File: src/rtl/sprite_pkg.sv
// Shared definitions for the sprite loader: opcodes, FSM states and sprite geometry.
package sprite_pkg;

    localparam int COORD_W    = 10;
    localparam int RGB_W      = 24;
    localparam int SPRITE_DIM = 8;
    localparam int SPRITE_PIX = 64;
    localparam int IDX_W      = 6;

    localparam logic [1:0] OP_MOVE       = 2'd0;
    localparam logic [1:0] OP_LOAD       = 2'd1;
    localparam logic [1:0] OP_FILL       = 2'd2;
    localparam logic [1:0] OP_SET_ACTIVE = 2'd3;

    typedef enum logic [2:0] {
        ST_INIT,
        ST_IDLE,
        ST_MOVE,
        ST_LOAD,
        ST_FILL
    } state_e;

endpackage

File: src/rtl/sprite_addr_gen.sv
// Row-major 8x8 pixel index counter; turns the object's shadow base into bus coordinates.
module sprite_addr_gen
    import sprite_pkg::*;
(
    input  logic               clk,
    input  logic               rst_n,
    input  logic               clr_i,
    input  logic               step_i,
    input  logic [COORD_W-1:0] base_x_i,
    input  logic [COORD_W-1:0] base_y_i,
    output logic [COORD_W-1:0] x_o,
    output logic [COORD_W-1:0] y_o,
    output logic               last_o
);

    localparam int DIM_W = $clog2(SPRITE_DIM);

    logic [IDX_W-1:0] idx_q, idx_d;

    always_comb begin
        idx_d = idx_q;
        if (clr_i) begin
            idx_d = '0;
        end else if (step_i) begin
            idx_d = idx_q + IDX_W'(1);
        end
    end

    always_ff @(posedge clk or negedge rst_n) begin
        if (!rst_n) begin
            idx_q <= '0;
        end else begin
            idx_q <= idx_d;
        end
    end

    // 10-bit wrap is intended; the objects decode the low three bits only.
    assign x_o    = base_x_i + COORD_W'(idx_q[DIM_W-1:0]);
    assign y_o    = base_y_i + COORD_W'(idx_q[IDX_W-1:DIM_W]);
    assign last_o = (idx_q == IDX_W'(SPRITE_PIX - 1));

endmodule

File: src/rtl/sprite_loader.sv
// Command front end for a bank of 8x8 sprite objects: positions, pixel loads, fills, enables.
// state   | meaning
// INIT    | one-cycle setxy broadcast to park every object at (0,0)
// IDLE    | accepting commands; SET_ACTIVE and invalid objects handled here
// MOVE    | setxy strobe cycle for the moved object
// LOAD    | streaming 64 pixels from the pix handshake
// FILL    | writing 64 copies of the fill colour, one per cycle
module sprite_loader
    import sprite_pkg::*;
#(
    parameter int N_OBJ = 4,
    parameter int OBJ_W = 4
) (
    input  logic               clk,
    input  logic               rst_n,
    input  logic               cmd_valid,
    output logic               cmd_ready,
    input  logic [1:0]         cmd_op,
    input  logic [OBJ_W-1:0]   cmd_obj,
    input  logic [COORD_W-1:0] cmd_x,
    input  logic [COORD_W-1:0] cmd_y,
    input  logic [RGB_W-1:0]   cmd_data,
    input  logic               pix_valid,
    output logic               pix_ready,
    input  logic [RGB_W-1:0]   pix_data,
    output logic [COORD_W-1:0] new_x,
    output logic [COORD_W-1:0] new_y,
    output logic [RGB_W-1:0]   in,
    output logic [N_OBJ-1:0]   setxy,
    output logic [N_OBJ-1:0]   change_pxl,
    output logic [N_OBJ-1:0]   active,
    output logic               busy
);

    state_e state_q, state_d;

    logic                 init_done_q, init_done_d;
    logic [OBJ_W-1:0]     obj_q, obj_d;
    logic [N_OBJ-1:0]     setxy_q, setxy_d, chg_q, chg_d, active_q, active_d;
    logic [COORD_W-1:0]   nx_q, nx_d, ny_q, ny_d;
    logic [RGB_W-1:0]     in_q, in_d;
    logic [COORD_W-1:0]   sx_q [N_OBJ];
    logic [COORD_W-1:0]   sy_q [N_OBJ];
    logic [COORD_W-1:0]   base_x, base_y, gen_x, gen_y;
    logic                 gen_last, gen_clr, gen_step;
    logic                 cmd_fire, pix_fire, obj_ok;

    function automatic logic [N_OBJ-1:0] obj_onehot(input logic [OBJ_W-1:0] idx);
        obj_onehot = '0;
        for (int k = 0; k < N_OBJ; k++) begin
            if (idx == OBJ_W'(k)) obj_onehot[k] = 1'b1;
        end
    endfunction

    assign cmd_ready = (state_q == ST_IDLE);
    assign pix_ready = (state_q == ST_LOAD);
    assign busy      = (state_q != ST_IDLE);
    assign cmd_fire  = cmd_valid & cmd_ready;
    assign pix_fire  = pix_valid & pix_ready;
    assign obj_ok    = (int'(cmd_obj) < N_OBJ);

    always_comb begin
        base_x = '0;
        base_y = '0;
        for (int k = 0; k < N_OBJ; k++) begin
            if (obj_q == OBJ_W'(k)) begin
                base_x = sx_q[k];
                base_y = sy_q[k];
            end
        end
    end

    assign gen_clr  = !((state_q == ST_LOAD) || (state_q == ST_FILL));
    assign gen_step = ((state_q == ST_LOAD) && pix_fire) || (state_q == ST_FILL);

    sprite_addr_gen u_addr_gen (
        .clk      (clk),
        .rst_n    (rst_n),
        .clr_i    (gen_clr),
        .step_i   (gen_step),
        .base_x_i (base_x),
        .base_y_i (base_y),
        .x_o      (gen_x),
        .y_o      (gen_y),
        .last_o   (gen_last)
    );

    always_ff @(posedge clk or negedge rst_n) begin
        if (!rst_n) begin
            state_q <= ST_INIT;
        end else begin
            state_q <= state_d;
        end
    end

    always_comb begin
        state_d = state_q;
        case (state_q)
            ST_INIT: if (init_done_q) state_d = ST_IDLE;
            ST_IDLE: begin
                if (cmd_fire && obj_ok) begin
                    case (cmd_op)
                        OP_MOVE: state_d = ST_MOVE;
                        OP_LOAD: state_d = ST_LOAD;
                        OP_FILL: state_d = ST_FILL;
                        default: state_d = ST_IDLE;
                    endcase
                end
            end
            ST_MOVE: state_d = ST_IDLE;
            ST_LOAD: if (pix_fire && gen_last) state_d = ST_IDLE;
            ST_FILL: if (gen_last) state_d = ST_IDLE;
            default: state_d = ST_INIT;
        endcase
    end

    always_comb begin
        init_done_d = init_done_q;
        obj_d       = obj_q;
        setxy_d     = '0;
        chg_d       = '0;
        active_d    = active_q;
        nx_d        = nx_q;
        ny_d        = ny_q;
        in_d        = in_q;
        case (state_q)
            ST_INIT: begin
                if (!init_done_q) begin
                    setxy_d     = '1;
                    nx_d        = '0;
                    ny_d        = '0;
                    init_done_d = 1'b1;
                end
            end
            ST_IDLE: begin
                if (cmd_fire && obj_ok) begin
                    obj_d = cmd_obj;
                    case (cmd_op)
                        OP_MOVE: begin
                            setxy_d = obj_onehot(cmd_obj);
                            nx_d    = cmd_x;
                            ny_d    = cmd_y;
                        end
                        OP_FILL: in_d = cmd_data;
                        OP_SET_ACTIVE: begin
                            for (int k = 0; k < N_OBJ; k++) begin
                                if (cmd_obj == OBJ_W'(k)) active_d[k] = cmd_data[0];
                            end
                        end
                        default: ;
                    endcase
                end
            end
            ST_LOAD: begin
                if (pix_fire) begin
                    chg_d = obj_onehot(obj_q);
                    in_d  = pix_data;
                    nx_d  = gen_x;
                    ny_d  = gen_y;
                end
            end
            ST_FILL: begin
                chg_d = obj_onehot(obj_q);
                nx_d  = gen_x;
                ny_d  = gen_y;
            end
            default: ;
        endcase
    end

    always_ff @(posedge clk or negedge rst_n) begin
        if (!rst_n) begin
            init_done_q <= 1'b0;
            obj_q       <= '0;
            setxy_q     <= '0;
            chg_q       <= '0;
            active_q    <= '0;
            nx_q        <= '0;
            ny_q        <= '0;
            in_q        <= '0;
        end else begin
            init_done_q <= init_done_d;
            obj_q       <= obj_d;
            setxy_q     <= setxy_d;
            chg_q       <= chg_d;
            active_q    <= active_d;
            nx_q        <= nx_d;
            ny_q        <= ny_d;
            in_q        <= in_d;
        end
    end

    // Shadow copy of each object's position, written on the same edge as its setxy strobe.
    always_ff @(posedge clk or negedge rst_n) begin
        if (!rst_n) begin
            for (int k = 0; k < N_OBJ; k++) begin
                sx_q[k] <= '0;
                sy_q[k] <= '0;
            end
        end else if ((state_q == ST_IDLE) && cmd_fire && obj_ok && (cmd_op == OP_MOVE)) begin
            for (int k = 0; k < N_OBJ; k++) begin
                if (cmd_obj == OBJ_W'(k)) begin
                    sx_q[k] <= cmd_x;
                    sy_q[k] <= cmd_y;
                end
            end
        end
    end

    assign setxy      = setxy_q;
    assign change_pxl = chg_q;
    assign active     = active_q;
    assign new_x      = nx_q;
    assign new_y      = ny_q;
    assign in         = in_q;

endmodule

File: config.mk
export PLATFORM = asap7
export DESIGN_NAME = sprite_loader
export DESIGN_NICKNAME = d
export VERILOG_FILES = /design/src/rtl/sprite_pkg.sv /design/src/rtl/sprite_addr_gen.sv /design/src/rtl/sprite_loader.sv
export SDC_FILE = /design/constraint.sdc
export NUM_CORES = 1
export LEC_CHECK = 0
export ABC_AREA = 1
export ABC_CLOCK_PERIOD_IN_PS = 790
export BUFFER_PORTS_ARGS = -buffer_cell BUFx2_ASAP7_75t_R
export CAP_MARGIN = 20
export CORE_ASPECT_RATIO = 0.5
export CORE_MARGIN = 0.75
export CORE_UTILIZATION = 54
export CORNER = BC
export CTS_CLUSTER_SIZE = 20
export DETAILED_ROUTE_END_ITERATION = 8
export GPL_TIMING_DRIVEN = 0
export HOLD_SLACK_MARGIN = 5.0
export PLACE_DENSITY = 0.8
export SYNTH_ARGS = -nofsm -noshare
export SYNTH_HDL_FRONTEND = slang
export SYNTH_HIERARCHICAL = 1
export SYNTH_MINIMUM_KEEP_SIZE = 0
export SYNTH_SLANG_ARGS = --single-unit
File: constraint.sdc
# times in ps, capacitances in fF
create_clock -name clk -period 790 [get_ports clk]
set_input_delay 79 -clock clk [delete_from_list [all_inputs] [get_ports clk]]
set_output_delay 79 -clock clk [all_outputs]
set_load 1 [all_outputs]
==> flow_summary.rst, run 1 <==
.. list-table::
   :header-rows: 1

   * - Metric
     - Value
   * - Number of unique standard cell types used by synthesis
     - 36
   * - Routability-driven placement congestion ratio
     - 0.5893
   * - Number of nets in the layout
     - 1416
   * - CTS Root Buffer Type
     - BUFx8
   * - Main combinational cell family by area after synthesis
     - simple AND/OR/NAND/NOR gates
   * - Startpoint of the most critical setup path
     - state_q[2]
   * - Fraction of the mapped netlist area in adder cells
     - 0.002798
   * - Buffers plus inverters on the worst setup path
     - 5
   * - CTS clk-pin slew, worst paths
     - 10 ps
   * - Worst supply voltage drop on vdd
     - 3.495 mV
   * - Synth top area cells
     - DFFASRHQNx1, NAND2x1, NAND3x1
   * - Placed Area
     - 164.2 um2
   * - Top_reg_cell synth
     - DFFASRHQNx1
   * - Global-route wire length before repair
     - 4.875 mm
   * - Vertical die dimension
     - 13.12 um
   * - Final worst path period share
     - 0.4379
   * - Number of storage elements in the synthesis netlist
     - 150
   * - Final hold vios
     - 0
   * - Proportion of layout cells with a drive suffix above 1
     - 0.2498
   * - Detailed-routed wire length on M4
     - 387 um
   * - Maximum fanout count along the critical path
     - 10
   * - Area Growth Syn to Fin
     - 17.34%
   * - Worst setup skew after layout
     - 6.370 ps
   * - DRC violations left
     - 0
   * - Clock tree from TritonCTS
     - done
   * - Endpoint of the worst-slack reg-to-reg timing path
     - u_addr_gen/idx_q[3]
   * - Number of max-slew violations in the final report
     - 0
   * - Diode insertion count for antenna repair
     - 0
   * - Worst-case reg-to-reg path depth
     - 14
   * - Critical-path cell with the highest stage delay
     - DFFASRHQNx1
   * - Vias after detailed routing
     - 10080
   * - Class of the tightest hold or removal check
     - in -> async
   * - Cell chain of the critical path
     - BUFx3 > INVx1 > NOR2x1 > NAND2x1 > INVx2 > BUFx2 > BUFx2
   * - Relative slew slack
     - 0.7421
   * - Sum of overflow across all layers after global routing
     - 0
   * - Floorplan die area
     - 324.7 um2
   * - Number of rows created at floorplan
     - 42
   * - Post-CTS Setup Bufs
     - 0
   * - Most common cell type on the critical path
     - BUFx2
   * - WL M2
     - 1.120 mm
   * - Clk sinks
     - 150
   * - Starting density of the core
     - 0.5540
   * - CORE AREA
     - 263.3 um2
   * - Startpoint Class
     - flip-flop
   * - Via count normalized by instance count
     - 7.037
   * - Peak Freq
     - 2.890 GHz
   * - CP Class
     - reg -> out
   * - Max-capacitance violation count
     - 0
   * - HPWL after detailed placement
     - 2.319 mm
   * - Placed Instances
     - 1401
   * - Horizontal extent of the die
     - 24.74 um
   * - Actual slew at the worst max-slew pin
     - 82.51 ps
   * - H-tree lvl count
     - 4
   * - Proportion of register bits with asynchronous set or reset after synthesis
     - 1.000
   * - P_leak
     - 91.69 nW
   * - Wire length per cell after detailed routing
     - 2.123 um
   * - Yosys warning total
     - 33
   * - Number of iterations in the first detailed-routing pass
     - 4
   * - Maximum buffer depth of the clock tree
     - 2
   * - Minimum hold slack
     - 19.45 ps
   * - Via count of the first global-routing pass
     - 9560
   * - Port bufs
     - 115
   * - Final critical delay including setup and external delays
     - 346.0 ps
   * - Number of buffers added to fix hold violations after cts
     - 0
   * - Total length of routed M3 wires
     - 1.453 mm
   * - Yosys top cell area share
     - 0.3898
   * - Compound-gate portion of the synthesized area
     - 0.1642
   * - Count of antenna-violating nets left after detailed routing
     - 0
   * - Mean area per synthesized cell
     - 0.1388 um2
   * - Max incr delay on CP
     - 38 ps
   * - Number of non-filler instances in the completed layout
     - 1433
   * - Unrepaired setup endpoints after global routing
     - no
   * - Cts repair resizes
     - 0
   * - CTS buffer count
     - 17
   * - Largest net degree at the start of global routing
     - 46
   * - Top cell family by delay on the critical path
     - buffers and inverters
   * - Sequential share of the synthesized area
     - 0.3898
   * - Arrival time at the worst endpoint
     - 267 ps
   * - Setup violations, final
     - 0
   * - Register-to-register setup slack
     - 473 ps
   * - Total Wirelength
     - 3.042 mm
   * - Reg2Reg Launch Point
     - state_q[2]
   * - Number of primary I/O pins
     - 137
   * - Gate count after technology mapping
     - 1051
   * - Final cell area excluding filler cells
     - 171.2 um2
   * - Crit path capture type
     - primary output
   * - Area fraction in and, or, nand and nor cells after synthesis
     - 0.3235
   * - Clock latency on the worst-skew pair
     - 62 ps
   * - Drt initial violations
     - 245
   * - Status
     - finished, final reports clean
   * - Power density over the cells
     - 7059 nW/um2
   * - Cell Area, Synth
     - 145.9 um2
   * - Area share of xor/xnor cells in the synthesized design
     - 0.01439
   * - Cell accounting for the most synthesized area
     - DFFASRHQNx1
   * - Gr usage total
     - 0.1192
   * - Post-layout power
     - 1.208 mW
   * - Fin Setup TNS
     - 0 ps
   * - Data required, critical path
     - 711 ps
flip-flops by register name, indices dropped and copies added (netlist names):
register and cells:
u_addr_gen/idx_q 6, state_q 3, in 24, active 4
obj_q 4, init_done_q 1, sy_q 40, new_x 10
setxy 4, sx_q 40, new_y 10, change_pxl 4
worst register-to-register path: stages (launching register included):
cell,delay (ps)
DFFASRHQNx1,38
BUFx3,21
INVx1,20
NOR2x1,14
NAND2x1,32
NAND2x1,24
BUFx2,38
INVx1,21
INVx2,14
NAND2x1,17
NAND2x1,13
INVx2,11
NAND2x1,10
NAND2x1,9
AND3x1,19
cells in the final DEF, fill, tap and decap left out, drive strengths merged:
master / instances
AND2: 35
AND3: 14
AND4: 3
AO21: 12
AO22: 1
AO221: 1
AOI21: 38
AOI22: 62
BUF: 225
DFFASRHQN: 150
FA: 2
INV: 190
NAND2: 246
NAND3: 89
NOR2: 32
NOR3: 5
OAI21: 76
OAI22: 2
OR2: 2
OR4: 1
TIEHI: 150
XNOR2: 5
XOR2: 8
Yosys cell counts (3+ instances only):
cell type and number:
INVx2 6, BUFx4 6, NOR2x2 6, BUFx4f 8, XNOR2x2 5, NAND3x1 88
AND3x1 14, AND2x2 34, AOI21x1 38, AND4x1 3, BUFx2 57, AO21x1 12
BUFx3 6, NAND2x1 205, NAND2x2 41, XOR2x2 7, INVx1 175, DFFASRHQNx1 150
NOR3x1 5, AOI22x1 62, NOR2x1 26, OAI21x1 76
per-stage QoR:
| step | setup WS, ps | util |
|---|---|---|
| after global routing | 430.8 | 0.6501 |
| after floorplan | 511.9 | - |
| after CTS | 440.5 | 0.6501 |
| final | 444.0 | 0.6501 |
| after global placement | 483.4 | 0.6198 |
| after detailed placement | 480.8 | 0.6235 |
metal layers:
layer	up-vias	track usage	share of wire
M5	2	0.02766	0.026
M6	0	0	0
M1	3687	-	-
M2	5579	0.2837	0.37
M3	706	0.2304	0.48
M7	-	0	0
M4	110	0.04386	0.13
kinds of logic (layout without fill, tap and decap cells):
family	Yosys count	after routing
AND/OR/NAND/NOR	427	427
buffers and inverters	265	415
AO/OA/AOI/OAI	192	192
flip-flops	150	150
XOR/XNOR	13	13
adder cells (fa/ha/maj)	2	2
other	2	150
how the worst max path moves through the flow:
| stage | end | slack [ps] | depth (start not counted) |
|---|---|---|---|
| global placement | u_addr_gen/idx_q[3] | 483 | 14 |
| finish | pix_ready | 444 | 7 |
| detailed placement | u_addr_gen/idx_q[3] | 481 | 14 |
| CTS | pix_ready | 440 | 7 |
| global route | pix_ready | 431 | 7 |
| floorplan | new_y[7] | 512 | 13 |
power by group:
| group | leakage (nW) | internal, mW | total [mW] | switching, mW |
|---|---|---|---|---|
| logic | 69.3 | 0.177 | 0.555 | 0.378 |
| clock network | 6.72 | 0.234 | 0.363 | 0.129 |
| registers | 15.7 | 0.271 | 0.290 | 0.0194 |
| total | 91.7 | 0.682 | 1.21 | 0.526 |
area by class of cell:
cell class,instances,area [um2]
buffer,81,7.042
clock buffer,26,6.532
clock inverter,6,0.4811
fill,1335,92.13
inverter,184,8.238
multi-input combinational,634,73.66
sequential,150,56.86
tap,84,2.449
tie,150,6.561
timing repair buffer,118,9.360
Note: power is estimated with default switching activity, not from simulation.
==> run 2, diff against run 1 <==
--- a/config.mk
+++ b/config.mk
@@ -6,7 +6,7 @@
 export NUM_CORES = 1
 export LEC_CHECK = 0
 export ABC_AREA = 1
-export ABC_CLOCK_PERIOD_IN_PS = 790
+export ABC_CLOCK_PERIOD_IN_PS = 340
 export BUFFER_PORTS_ARGS = -buffer_cell BUFx2_ASAP7_75t_R
 export CAP_MARGIN = 20
 export CORE_ASPECT_RATIO = 0.5
==> constraint.sdc (replaced) <==
# times in ps, capacitances in fF
create_clock -name clk -period 340 [get_ports clk]
set_input_delay 34 -clock clk [delete_from_list [all_inputs] [get_ports clk]]
set_output_delay 34 -clock clk [all_outputs]
set_load 1 [all_outputs]
==> flow_summary.rst, run 2 (same netlist as run 1, synthesis figures left out) <==
.. list-table::
   :header-rows: 1

   * - Metric
     - Value
   * - Most heavily used metal layer in global routing
     - M2
   * - Class of the tightest hold or removal check
     - in -> async
   * - CTS clk-pin slew, worst paths
     - 10 ps (about the same)
   * - NetSw
     - 1.240 mW (+140%)
   * - FF/Latch Area
     - 56.86 um2 (unchanged)
   * - Maximum fanout count along the critical path
     - 10 (unchanged)
   * - CORE AREA
     - 263.3 um2 (unchanged)
   * - Via count normalized by instance count
     - 6.907 (-1.8%)
   * - Part of the total power dissipated in sequential elements
     - 0.236 (-0.004)
   * - Max incr delay on CP
     - 38 ps (about the same)
   * - Via count of the first global-routing pass
     - 10070 (+5.3%)
   * - Largest net degree at the start of global routing
     - 46 (unchanged)
   * - Data required, critical path
     - 383 ps (-328 ps)
   * - Vertical die dimension
     - 13.12 um (unchanged)
   * - Drt initial violations
     - 271 (+11%)
   * - Status
     - finished, final reports clean
   * - Number of max-slew violations in the final report
     - 0 (unchanged)
   * - CP Class
     - reg -> reg
   * - Floorplan die area
     - 324.7 um2 (unchanged)
   * - Unrepaired setup endpoints after global routing
     - no
   * - Worst setup skew after layout
     - 6.608 ps (+0.2387 ps)
   * - Switching Share
     - 0.4333 (-0.002119)
   * - Port bufs
     - 115 (unchanged)
   * - Maximum buffer depth of the clock tree
     - 2 (unchanged)
   * - Number of fill cells
     - 1286 (-3.7%)
   * - Wire length per cell after detailed routing
     - 2.076 um (-2.2%)
   * - Clock power share
     - 0.295 (-0.006)
   * - Cell internal power dissipation
     - 1.621 mW (+140%)
   * - Buffers plus inverters on the worst setup path
     - 6 (+1)
   * - Top cell family by delay on the critical path
     - simple AND/OR/NAND/NOR gates
   * - Total Wirelength
     - 3.186 mm (+4.7%)
   * - Cts repair resizes
     - 0 (unchanged)
   * - Horizontal extent of the die
     - 24.74 um (unchanged)
   * - Number of nets in the layout
     - 1518 (+7.2%)
   * - Worst supply voltage drop on vdd
     - 8.188 mV (+130%)
   * - Clock latency on the worst-skew pair
     - 62 ps (about the same)
   * - Proportion of layout cells with a drive suffix above 1
     - 0.3025 (+0.05274)
   * - Number of iterations in the first detailed-routing pass
     - 6 (+2)
   * - GR M4 Demand/Resource
     - 0.03980 (-0.004052)
   * - Diode insertion count for antenna repair
     - 0 (unchanged)
   * - Number of primary I/O pins
     - 137 (unchanged)
   * - Relative slew slack
     - 0.7529 (+0.01073)
   * - Crit path capture type
     - flip-flop
   * - Actual slew at the worst max-slew pin
     - 79.08 ps (-3.435 ps)
   * - Most common library cell in the layout ignoring fill and taps
     - BUFx2
   * - Max-capacitance violation count
     - 0 (unchanged)
   * - Final critical delay including setup and external delays
     - 322.7 ps
   * - Cell chain of the critical path
     - BUFx3 > INVx1 > NOR2x1 > NAND2x1 > NAND2x1 > BUFx2 > INVx1 > INVx2 > NAND2x1 > NAND2x1 > INVx2 > NAND2x1 > NAND2x1 > AND3x1
   * - HPWL after detailed placement
     - 2.319 mm (unchanged)
   * - H-tree lvl count
     - 4 (unchanged)
   * - Clk sinks
     - 150 (unchanged)
   * - M3 global-route usage
     - 0.2497 (+0.01931)
   * - Clock tree from TritonCTS
     - done
   * - Gr usage total
     - 0.1244 (+0.005240)
   * - Sum of overflow across all layers after global routing
     - 0 (unchanged)
   * - Starting density of the core
     - 0.5540 (unchanged)
   * - Final core utilization
     - 0.6784 (+0.02824)
   * - Vias after detailed routing
     - 10600 (+5.1%)
   * - Power density over the cells
     - 16020 nW/um2 (+130%)
   * - Setup violations, final
     - 0 (unchanged)
   * - Arrival time at the worst endpoint
     - 366 ps (+99 ps)
   * - Multi-input gate area in the final layout
     - 73.66 um2 (unchanged)
   * - Final worst path period share
     - 0.9490
   * - Area Growth Syn to Fin
     - 22.44%
   * - Post-layout power
     - 2.861 mW (+140%)
   * - Peak Freq
     - 3.099 GHz
   * - Critical-path cell with the highest stage delay
     - DFFASRHQNx1
   * - Commonest cells after routing, fill and taps aside
     - BUFx2, NAND2x1, INVx1
   * - Logic gate share of total power
     - 0.470 (+0.011)
   * - Count of antenna-violating nets left after detailed routing
     - 0 (unchanged)
   * - Number of rows created at floorplan
     - 42 (unchanged)
   * - Fin Setup TNS
     - 0 ps (unchanged)
   * - M2 routing resource usage after global routing
     - 0.2904 (+0.006774)
   * - Most common cell type on the critical path
     - NAND2x1
   * - Worst slack at placement
     - 30.82 ps (-450.0 ps)
   * - Number of buffers added to fix hold violations after cts
     - 101 (+101)
   * - CTS Root Buffer Type
     - BUFx8
   * - DRC violations left
     - 0 (unchanged)
   * - P_leak
     - 96.14 nW (+4.9%)
   * - Startpoint Class
     - flip-flop
   * - Global-route wire length before repair
     - 5.111 mm (+4.8%)
   * - Post-CTS Setup Bufs
     - 0 (unchanged)
   * - Routability-driven placement congestion ratio
     - 0.5893 (unchanged)
   * - CTS buffer count
     - 17 (unchanged)
   * - Post-route worst setup slack
     - 17.33 ps (-426.7 ps)
   * - Final hold vios
     - 0 (unchanged)
[run 2: changes by cell type in the layout (fill, tap and decap cells not counted)]
cell / delta
BUFx2: +102
[run 2: area by class of cell]
class                           instances  area share
Buffer                                 81     0.03943
Clock buffer                           26     0.03657
Clock inverter                          6    0.002694
Inverter                              184     0.04612
Multi-Input combinational cell        634      0.4124
Sequential cell                       150      0.3183
Tap cell                               84     0.01371
Tie cell                              150     0.03673
Timing Repair Buffer                  220     0.09403
[run 2: path summary, 6_finish.rpt]
path	cells after the start	from	end	slack, ps
worst max-delay path	14	state_q[2]	u_addr_gen/idx_q[3]	17
worst min-delay path	4	rst_n	in[17]	6
worst max register to register	14	state_q[2]	u_addr_gen/idx_q[3]	17
worst min register to register	1	obj_q[2]	obj_q[2]	41
max in group asynchronous	5	rst_n	sx_q[18]	252
min in group clk	5	cmd_data[12]	in[12]	7
[run 2: metal layers]
metal | wire length [um] | part of all wire
M2 | 1125 | 0.35
M3 | 1584 | 0.50
M4 | 393 | 0.12
M5 | 79 | 0.025
M6 | 4 | 0.0013
M7 | 0 | 0
[run 2: tightest hold or removal path: stages]
cell and delay, ps:
BUFx2 10, BUFx2 11, BUFx3 15, BUFx16f 18
[run 2: per-stage QoR]
step / hold WS (ps) / instances / cell area, um2
global placement: 40.95 / 1398 / 163.2
detailed placement: 38.44 / 1401 / 164.2
floorplan: 17.10 / 1199 / 152.4
global route: 5.216 / 1535 / 178.6
CTS: 5.071 / 1534 / 178.5
finish: 6.209 / 1535 / 178.6
[run 2: power by group through the flow]
stage	registers [mW]	logic, mW	clock network (mW)
2_1_floorplan	0.679	1.02	0
3_3_place_gp	0.684	1.27	0
3_5_place_dp	0.684	1.28	0
4_1_cts	0.676	1.33	0.848
5_1_grt	0.680	1.40	0.869
6_report	0.675	1.34	0.843
